--- config.mk ---
export PLATFORM = asap7
export DESIGN_NAME = serial_subtractor
export DESIGN_NICKNAME = d
export VERILOG_FILES = /design/src/rtl/serial_subtractor_pkg.sv /design/src/rtl/serial_subtractor_full_subtractor.sv /design/src/rtl/serial_subtractor.sv
export SDC_FILE = /design/constraint.sdc
export NUM_CORES = 1
export LEC_CHECK = 0
export ABC_AREA = 1
export CAP_MARGIN = 0
export CORE_UTILIZATION = 45
export CORNER = TC
export DETAILED_ROUTE_END_ITERATION = 7
export DONT_BUFFER_PORTS = 1
export RECOVER_POWER = 50
export SLEW_MARGIN = 20
export SYNTH_ARGS = -nofsm -noshare
export SYNTH_HDL_FRONTEND = slang
export SYNTH_SLANG_ARGS = --single-unit
--- constraint.sdc ---
# times in ps, capacitances in fF
create_clock -name clk -period 690 [get_ports clk]
set_input_delay 103.5 -clock clk [delete_from_list [all_inputs] [get_ports clk]]
set_output_delay 103.5 -clock clk [all_outputs]
set_load 5 [all_outputs]
--- src/rtl/serial_subtractor_pkg.sv ---
// Shared types and constants for the bit-serial subtractor.
// Holds the controller state encoding and the default operand width.
package serial_subtractor_pkg;

  localparam int DEFAULT_WIDTH = 8;

  typedef enum logic [1:0] {
    IDLE  = 2'd0,
    SHIFT = 2'd1,
    DONE  = 2'd2
  } state_t;

endpackage

--- src/rtl/serial_subtractor_full_subtractor.sv ---
// One-bit full subtractor: d = x - y - bin.
// bout is set when the column needs to borrow from the next bit.
module full_subtractor (
  input  logic x,
  input  logic y,
  input  logic bin,
  output logic d,
  output logic bout
);

  assign d    = x ^ y ^ bin;
  assign bout = (~x & y) | (~(x ^ y) & bin);

endmodule

--- src/rtl/serial_subtractor.sv ---
// Bit-serial a - b, LSB first, one bit per clock through a single full-subtractor cell.
// The result is published on DONE entry and is held until the next operation completes.
module serial_subtractor
  import serial_subtractor_pkg::*;
#(
  parameter int WIDTH = DEFAULT_WIDTH
) (
  input  logic             clk,
  input  logic             rst,
  input  logic             start,
  input  logic [WIDTH-1:0] a,
  input  logic [WIDTH-1:0] b,
  output logic             busy,
  output logic             done,
  output logic [WIDTH-1:0] diff,
  output logic             borrow_out,
  output logic             ovf
);

  localparam int              CNT_W    = $clog2(WIDTH) + 1;
  localparam logic [CNT_W-1:0] LAST_BIT = CNT_W'(WIDTH - 1);

  state_t           r_state;
  state_t           w_state_next;
  logic [WIDTH-1:0] r_a;
  logic [WIDTH-1:0] r_b;
  logic [WIDTH-1:0] r_res;
  logic [WIDTH-1:0] r_diff;
  logic             r_a_msb;
  logic             r_b_msb;
  logic             r_borrow;
  logic             r_borrow_out;
  logic             r_ovf;
  logic [CNT_W-1:0] r_cnt;
  logic             w_d;
  logic             w_bout;
  logic             w_last;

  full_subtractor u_cell (
    .x    (r_a[0]),
    .y    (r_b[0]),
    .bin  (r_borrow),
    .d    (w_d),
    .bout (w_bout)
  );

  assign w_last = (r_cnt == LAST_BIT);

  always_comb begin
    w_state_next = r_state;
    case (r_state)
      IDLE:    if (start) w_state_next = SHIFT;
      SHIFT:   if (w_last) w_state_next = DONE;
      DONE:    w_state_next = IDLE;
      default: w_state_next = IDLE;
    endcase
  end

  always_ff @(posedge clk) begin
    if (rst) begin
      r_state      <= IDLE;
      r_a          <= '0;
      r_b          <= '0;
      r_res        <= '0;
      r_diff       <= '0;
      r_a_msb      <= 1'b0;
      r_b_msb      <= 1'b0;
      r_borrow     <= 1'b0;
      r_borrow_out <= 1'b0;
      r_ovf        <= 1'b0;
      r_cnt        <= '0;
    end else begin
      r_state <= w_state_next;
      case (r_state)
        IDLE: begin
          if (start) begin
            // Operand MSBs are kept aside because the shift registers consume them.
            r_a      <= a;
            r_b      <= b;
            r_a_msb  <= a[WIDTH-1];
            r_b_msb  <= b[WIDTH-1];
            r_borrow <= 1'b0;
            r_cnt    <= '0;
          end
        end
        SHIFT: begin
          r_a      <= r_a >> 1;
          r_b      <= r_b >> 1;
          r_res    <= {w_d, r_res[WIDTH-1:1]};
          r_borrow <= w_bout;
          r_cnt    <= r_cnt + 1'b1;
          if (w_last) begin
            r_diff       <= {w_d, r_res[WIDTH-1:1]};
            r_borrow_out <= w_bout;
            r_ovf        <= (r_a_msb != r_b_msb) && (w_d != r_a_msb);
          end
        end
        default: ;
      endcase
    end
  end

  assign busy       = (r_state == SHIFT);
  assign done       = (r_state == DONE);
  assign diff       = r_diff;
  assign borrow_out = r_borrow_out;
  assign ovf        = r_ovf;

endmodule

==> results.toml, run 1 <==
[setup_path]
cp.required_ps = 742
cp.arrival_ps = 511
cpMaxStageDelayCell = "NAND2x1"
crit_type = "register to register"
crit_top_cell = "NAND2x1"
cp-start-kind = "register"
cp-end-kind = "register"
cp_slowest_stage_delay_ps = 158
crit_fanout = 33
reg2reg_setup_slack_ps = 231
worstPathCellList = "INVx1, NAND2x1, NOR3x1, NAND2x1, AOI21x1"

[power]
netSwitchingFraction_pct = 28.40
power.density_nw_per_um2 = 4362
total_power_mw = 0.1417
combinationalPowerShare_pct = 16.5
p_leak_nw = 24.32
p_sw_mw = 0.04025
pwr-share-seq_pct = 54.8
clkPwrFrac_pct = 28.7
peakVddDrop_uv = 1020
internal-power_mw = 0.1015

[sta]
fin_worst_skew_ps = 5.172
layout_setup_ws_ps = 230.8
finalSetupViolCount = 0
fin_setup_tns_ps = 0
relSlewSlack_pct = -9.930
hold_violations = 0
tightest_slew_ps = 351.8
whs_ps = 36.45
drv_slew = 33
fin_crit_ps = 459.2
finalCritPeriodShare_pct = 66.54
maxClockFrequency_mhz = 2178
rsz0062_at_grt = "false"

[yosys]
avgSynthCellArea_um2 = 0.1291
synth_common_cells = "AOI21x1 (44), DFFHQNx1 (42), INVx1 (41), NAND2x1 (34), OAI21x1 (25)"
synth_top_area_share_pct = 38.71
netlist_instances = 245
synth_cell_types = 25
seq_area_frac_synth_pct = 38.71
ys.flop_type = "DFFHQNx1"
syn_nets = 265
yosysMostFrequentCell = "AOI21x1"
yosysWarningCount = 1
synthTopCellsByArea = "DFFHQNx1 (39%), AOI21x1 (16%), NAND2x1 (9.4%), OAI21x1 (9.2%), OA21x2 (6.1%)"
synth_top_cell_by_area = "DFFHQNx1"
netlist_area_um2 = 31.64
ys_ff_latch = 42
async_flop_share_pct = 0

[final_layout]
drive_gt1_share_pct = 13.75
diodes = 0
fin_area_um2 = 32.50
final_cell_count_no_fill = 300
final_util_pct = 48.25
syn2layout_area_growth_pct = 2.718
nets = 259

[route]
route.vias.total = 1845
dr.pass1.iters = 2
wl_per_cell_um = 1.503
routed_via_density = 6.150
drc_errors = 0
route.m3.wl_um = 205
dr.max_layer_used = "M5"
drtIter0Drc = 35
wl_m2_um = 191
dr_wl_m4_um = 34
ant_nets = 0
wirelength_um = 451

[flow_run]
cap_violations = 0

[clock_network]
clockRootBuffer = "BUFx2"
cts_resized = 0
clk_pin_slew_worst_paths_ps = 38
hold_buffers = 0
numCtsBuffers = 5
cts_setup_buffers = 0
htree_levels = 2
cts_sinks = 42
cts_buffer_depth = 2
insertion_delay_ps = 54
cts_tree = "done"

[floorplanning]
fp-row-count = 30
coreArea_um2 = 67.36
die_w_um = 10.38
chipHeight_um = 10.38
die-area_um2 = 107.8
io_pins = 31
start_util_pct = 46.97

[global_routing]
grt_max_degree = 34
grtUsageTotal_pct = 5.546
grt_pass1_vias = 1734
grt_pass1_wl_um = 776
overflow = 0

[placed_design]
place_ws_ps = 364.2
place_inst = 292
numPortBuffers = 0
hpwl_um = 313.8
place_area_um2 = 32.02
routabilityCongestion = 0.5265

[min_path]
min-delay-path-class = "input port to register"

[status]
status = "finished, violations left"
failed_checks = "max-slew violations"
==> cells by family (layout without fill, tap and decap cells) <==
family                     Yosys count  count (layout)  share of synthesized area, %
AOI/OAI and AO/OA                   93              93                         33.69
buffers and inverters               58              53                         10.83
and+or+nand+nor                     51              51                         16.13
DFF                                 42              42                         38.71
adders and majority gates            1               1                        0.6452
==> final cells by class <==
class                           instances  area, µm²
Inverter                               45      2.027
Sequential cell                        42      12.25
Tap cell                               60      1.750
Clock buffer                            8     0.7582
Multi-Input combinational cell        145      15.72
Fill cell                             349      34.86
==> registers in the layout, indices dropped and copies added (netlist names) <==
name / count
r_a_msb: 1
r_state: 2
borrow_out: 1
r_b_msb: 1
ovf: 1
r_a: 8
diff: 8
r_res: 7
r_borrow: 1
r_b: 8
r_cnt: 4
==> layout by cell type, fill, tap and decap left out <==
cell,synthesis,final
AOI21x1,44,44
INVx1,41,42
DFFHQNx1,42,42
NAND2x1,34,35
OAI21x1,25,25
OA21x2,19,19
NOR2x1,5,6
BUFx2,6,6
AND3x1,3,3
INVx2,2,2
AOI211x1,2,2
AO21x1,2,2
NAND3x1,2,2
INVx3,2,1
AND2x4,1,1
NOR2x2,2,1
NAND2x2,2,1
NOR3x1,0,1
AOI22x1,1,1
OR3x1,1,1
FAx1,1,1
BUFx10,0,1
BUFx4f,1,1
==> per-layer routing <==
metal	vias to the layer above	global-route usage (%)
M1	765	-
M2	987	12.96
M3	75	9.877
M4	18	1.934
M5	0	2.476
M6	0	0
M7	-	0
==> path summary, 6_finish.rpt <==
| path | cells after the start | to | startpoint |
|---|---|---|---|
| min reg2reg | 3 | r_a[1]$_SDFFE_PP0P_ | r_a[2]$_SDFFE_PP0P_ |
| min | 1 | ovf$_SDFFE_PP0P_ | rst |
| max | 5 | borrow_out$_SDFFE_PP0P_ | r_state[0]$_SDFFE_PP0P_ |
| max reg2reg | 5 | borrow_out$_SDFFE_PP0P_ | r_state[0]$_SDFFE_PP0P_ |
==> critical path: cells and delay by family (launching register included) <==
kind                   cells  cell delay [ps]
AOI/OAI and AO/OA          1               13
DFF                        1               75
buffers and inverters      1               30
and+or+nand+nor            3              331
==> power groups by stage <==
| stage | registers [mW] | clock network (mW) | logic [mW] |
|---|---|---|---|
| after floorplan | 0.0809 | 0 | 0.0244 |
| after global placement | 0.0810 | 0 | 0.0234 |
| after detailed placement | 0.0810 | 0 | 0.0235 |
| after CTS | 0.0778 | 0.0413 | 0.0236 |
| after global routing | 0.0778 | 0.0434 | 0.0249 |
| final | 0.0777 | 0.0407 | 0.0234 |
No activity file was read; power rests on OpenSTA's default activity.
==> inputs of run 2 (changes only) <==
- ABC_AREA: 1 -> 0
- clock period: 690 -> 410 ps (I/O delays scaled with it)
==> results.toml, run 2 <==
[placed_design]
place_inst = 275
hpwl_um = 333
routabilityCongestion = 0.5155
numPortBuffers = 0

[yosys]
synth_top_area_share_pct = 43.64
ys_ff_latch = 42
seq_area_frac_synth_pct = 43.64
netlist_area_um2 = 28.07
syn_nets = 249
synth_top_cell_by_area = "DFFHQNx1"
ys.flop_type = "DFFHQNx1"
async_flop_share_pct = 0
synth_cell_types = 18
yosysWarningCount = 1
avgSynthCellArea_um2 = 0.1226
synth_common_cells = "DFFHQNx1 (42), INVx1 (42), OA211x2 (32), NAND2x1 (29), AO21x1 (21)"
netlist_instances = 229
synthTopCellsByArea = "DFFHQNx1 (44%), OA211x2 (13%), NAND2x1 (9.0%), AO21x1 (6.5%), INVx1 (6.5%)"

[route]
dr_wl_m4_um = 36
wl_per_cell_um = 1.704
wl_m2_um = 200
routed_via_density = 6.500
drc_errors = 0
dr.pass1.iters = 2
wirelength_um = 484
drtIter0Drc = 45
route.vias.total = 1846
route.m3.wl_um = 227
ant_nets = 0

[power]
netSwitchingFraction_pct = 25.79
clkPwrFrac_pct = 31.1
p_sw_mw = 0.06176
power.density_nw_per_um2 = 8017
combinationalPowerShare_pct = 13.7
peakVddDrop_uv = 2050
total_power_mw = 0.2395
pwr-share-seq_pct = 55.3
internal-power_mw = 0.1777
p_leak_nw = 24.87

[sta]
relSlewSlack_pct = 39.04
hold_violations = 0
fin_setup_tns_ps = 0
drv_slew = 0
fin_crit_ps = 356.0
fin_worst_skew_ps = 4.656
maxClockFrequency_mhz = 2809
finalSetupViolCount = 0
rsz0062_at_grt = "false"
finalCritPeriodShare_pct = 86.82
tightest_slew_ps = 195.1

[floorplanning]
start_util_pct = 47.41
fp-row-count = 28
chipHeight_um = 9.897
die_w_um = 9.897
coreArea_um2 = 59.19
io_pins = 31
die-area_um2 = 97.95

[global_routing]
grtUsageTotal_pct = 6.272
grt_pass1_wl_um = 799
grt_pass1_vias = 1747
grt_max_degree = 37
overflow = 0

[min_path]
min-delay-path-class = "input port to register"

[final_layout]
layout_common_cells = "INVx1 (42), DFFHQNx1 (42), OA211x2 (32)"
diodes = 0
drive_gt1_share_pct = 25.00
syn2layout_area_growth_pct = 6.440
final_cell_count_no_fill = 284
nets = 247

[status]
status = "complete, no violations"

[setup_path]
cp.arrival_ps = 294
cp-end-kind = "primary output"
crit_fanout = 14
cp-start-kind = "register"
crit_type = "register to primary output"
cp.required_ps = 349

[flow_run]
cap_violations = 0

[clock_network]
cts_sinks = 42
htree_levels = 2
clk_pin_slew_worst_paths_ps = 39
insertion_delay_ps = 54
cts_tree = "done"
clockRootBuffer = "BUFx2"
cts_buffer_depth = 2
numCtsBuffers = 5
cts_setup_buffers = 0
==> run 2: cell types whose count changed after synthesis, moves of 3 or more <==
cell     before  now
NAND2x1      34   29
OA21x2       19    7
AOI21x1      44    1
AO21x1        2   21
AND3x1        3   18
OA211x2       0   32
AND2x2        0    3
OR3x1         1    5
BUFx3         3    0
BUFx2         6   15
OAI21x1      25    2
==> run 2: worst max-delay path, stage by stage (launching register included) <==
cell and delay (ps):
DFFHQNx1 79, INVx1 55, NAND2x1 50, INVx1 24
BUFx3 30
==> run 2: timing repair <==
item                      4_1_cts  5_1_grt
hold buffers                    1        0
resized for setup               0        0
hold endpoints to repair        6        0
==> run 2: path summary, 6_finish.rpt <==
| check | from | end | slack [ps] | cells past startpoint |
|---|---|---|---|---|
| setup / recovery | r_state[0]$_SDFFE_PP0P_ | busy | 54 | 4 |
| hold / removal | rst | r_cnt[1]$_SDFFE_PP0P_ | 22 | 2 |
| setup reg to reg | r_cnt[0]$_SDFFE_PP0P_ | ovf$_SDFFE_PP0P_ | 90 | 4 |
| hold reg to reg | r_b[7]$_SDFFE_PP0P_ | r_b[7]$_SDFFE_PP0P_ | 68 | 2 |
==> run 2: cell families after synthesis <==
group                    Yosys count  share of synthesized area (%)
AND/OR/NAND/NOR                   63                          20.21
buffers and inverters             58                          10.96
adder cells (fa/ha/maj)            1                         0.7273
flip-flops                        42                          43.64
AO/OA/AOI/OAI                     65                          24.47
==> run 2: final cells by class <==
type	count	area (µm²)
inverters	42	1.837
multi-input cells	129	12.74
clock buffers	7	0.7727
repair buffers	7	0.5686
fillers	329	29.32
clock inverters	1	0.07290
well taps	56	1.633
flip-flops and latches	42	12.25
==> run 2: stage by stage <==
stage	instance area [µm²]	hold slack [ps]	setup WS, ps	util (%)
finish	29.87	22.29	54.02	50.47
global route	29.87	20.29	40.40	50.47
detailed placement	28.99	57.43	94.32	48.97
floorplan	28.07	67.81	156.7	-
CTS	29.90	21.69	53.41	50.52
global placement	28.99	57.20	101.1	48.97
==> run 2: routing by layer <==
| layer | vias to the layer above | global-route usage (%) | part of all wire [%] |
|---|---|---|---|
| M5 | 0 | 2.326 | 4.1 |
| M7 | - | 0 | 0 |
| M2 | 1008 | 13.96 | 41 |
| M3 | 64 | 11.92 | 47 |
| M1 | 750 | - | - |
| M6 | 0 | 0 | 0 |
| M4 | 24 | 2.522 | 7.4 |
==> run 2: power by group through the flow <==
| stage | combinational [mW] | sequential (mW) | clock [mW] |
|---|---|---|---|
| floorplan | 0.0301 | 0.137 | 0 |
| global placement | 0.0320 | 0.138 | 0 |
| detailed placement | 0.0323 | 0.138 | 0 |
| CTS | 0.0330 | 0.132 | 0.0755 |
| global route | 0.0346 | 0.133 | 0.0780 |
| finish | 0.0328 | 0.132 | 0.0744 |
==> inputs of run 3 (changes only) <==
- REMOVE_ABC_BUFFERS: unset -> 1
==> results.toml, run 3 (same netlist as run 2, synthesis figures left out) <==
[status]
status = "complete, no violations"

[sta]
hold_violations = 0
drv_slew = 0
whs_ps = 22.01
fin_setup_tns_ps = 0
finalSetupViolCount = 0
rsz0062_at_grt = "false"
fin_worst_skew_ps = 6.484
fin_crit_ps = 344.1
tightest_slew_ps = 197.0
layout_setup_ws_ps = 65.93
relSlewSlack_pct = 38.45
maxClockFrequency_mhz = 2906
finalCritPeriodShare_pct = 83.92

[clock_network]
cts_resized = 0
cts_tree = "done"
clk_pin_slew_worst_paths_ps = 41
cts_sinks = 42
clockRootBuffer = "BUFx2"
numCtsBuffers = 5
insertion_delay_ps = 55
cts_buffer_depth = 2
htree_levels = 2

[final_layout]
nets = 245
syn2layout_area_growth_pct = 5.557
fin_area_um2 = 29.63
drive_gt1_share_pct = 24.34
layout_common_cells = "INVx1 (42), DFFHQNx1 (42), OA211x2 (32)"
diodes = 0

[setup_path]
cp-end-kind = "primary output"
crit_type = "register to primary output"
crit_fanout = 10
worst-path-buf-inv = 2
crit_top_cell = "INVx1"
cp.required_ps = 349
cp_top_family = "buffers and inverters"
cpMaxStageDelayCell = "DFFHQNx1"
cp_slowest_stage_delay_ps = 78
cp-start-kind = "register"
cp.arrival_ps = 283
worstPathCellList = "INVx1, NAND2x1, INVx1"

[global_routing]
grt_max_degree = 37
overflow = 0
grtUsageTotal_pct = 5.884
grt_pass1_vias = 1752
grt_pass1_wl_um = 768

[route]
wirelength_um = 462
wl_per_cell_um = 1.638
drtIter0Drc = 59
ant_nets = 0
drc_errors = 0
routed_via_density = 6.482
route.vias.total = 1828
dr.pass1.iters = 2

[power]
peakVddDrop_uv = 1653
power.density_nw_per_um2 = 7834
p_leak_nw = 24.50

[floorplanning]
die-area_um2 = 97.95
coreArea_um2 = 59.19
die_w_um = 9.897
chipHeight_um = 9.897
fp-row-count = 28
io_pins = 31
start_util_pct = 47.41

[placed_design]
routabilityCongestion = 0.5018
numPortBuffers = 0
place_ws_ps = 92.46
place_area_um2 = 28.81
hpwl_um = 315.8

[min_path]
min-delay-path-class = "input port to register"

[flow_run]
cap_violations = 0
-- run 3: cell type report --
cell class | instances | area (µm²)
repair buffers | 5 | 0.4082
well taps | 56 | 1.633
fillers | 332 | 29.57
clock buffers | 8 | 0.7582
flip-flops and latches | 42 | 12.25
inverters | 42 | 1.837
multi-input cells | 129 | 12.74
-- run 3: what timing repair did --
item                                   4_1_cts  5_1_grt
hold buffers                                 1        0
setup buffers                                0        0
endpoints found under the hold margin        6        0
-- run 3: routing by layer --
layer  share of wire [%]  routed length [µm]  vias up  global-route usage, %
M7                     0                   0        -                      0
M6                     0                   0        0                      0
M4                   9.3                  43       19                  2.604
M3                    46                 214       95                  10.93
M1                     -                   -      746                      -
M5                   3.5                  16        0                  2.067
M2                    40                 186      968                  13.30
-- run 3: report_power, final --
| group | internal (mW) | leakage (nW) | switching [mW] |
|---|---|---|---|
| registers | 0.128 | 9.39 | 0.00448 |
| clock network | 0.0294 | 0.853 | 0.0381 |
| logic | 0.0155 | 14.3 | 0.0165 |
| total | 0.173 | 24.5 | 0.0592 |
-- run 3: path summary, 6_finish.rpt --
| check | start | cells after the start | slack [ps] | endpoint |
|---|---|---|---|---|
| worst max-delay path | r_state[0]$_SDFFE_PP0P_ | 3 | 66 | busy |
| worst min-delay path | b[7] | 3 | 22 | r_b_msb$_SDFFE_PP0P_ |
| worst max register to register | r_cnt[0]$_SDFFE_PP0P_ | 4 | 89 | ovf$_SDFFE_PP0P_ |
| worst min register to register | r_a[7]$_SDFFE_PP0P_ | 2 | 69 | r_a[7]$_SDFFE_PP0P_ |
-- run 3: stage by stage --
stage,power (mW),util (%),cells
global route,0.2388,50.05,282
floorplan,0.1656,-,213
CTS,0.2336,50.07,282
global placement,0.1690,48.67,273
detailed placement,0.1693,48.67,273
finish,0.2321,50.05,282
-- run 3: worst reg2reg max path: stages, from the launching register on --
cell	delay [ps]
DFFHQNx1	80
OR3x1	51
OR4x1	102
OR3x1	57
OA211x2	36
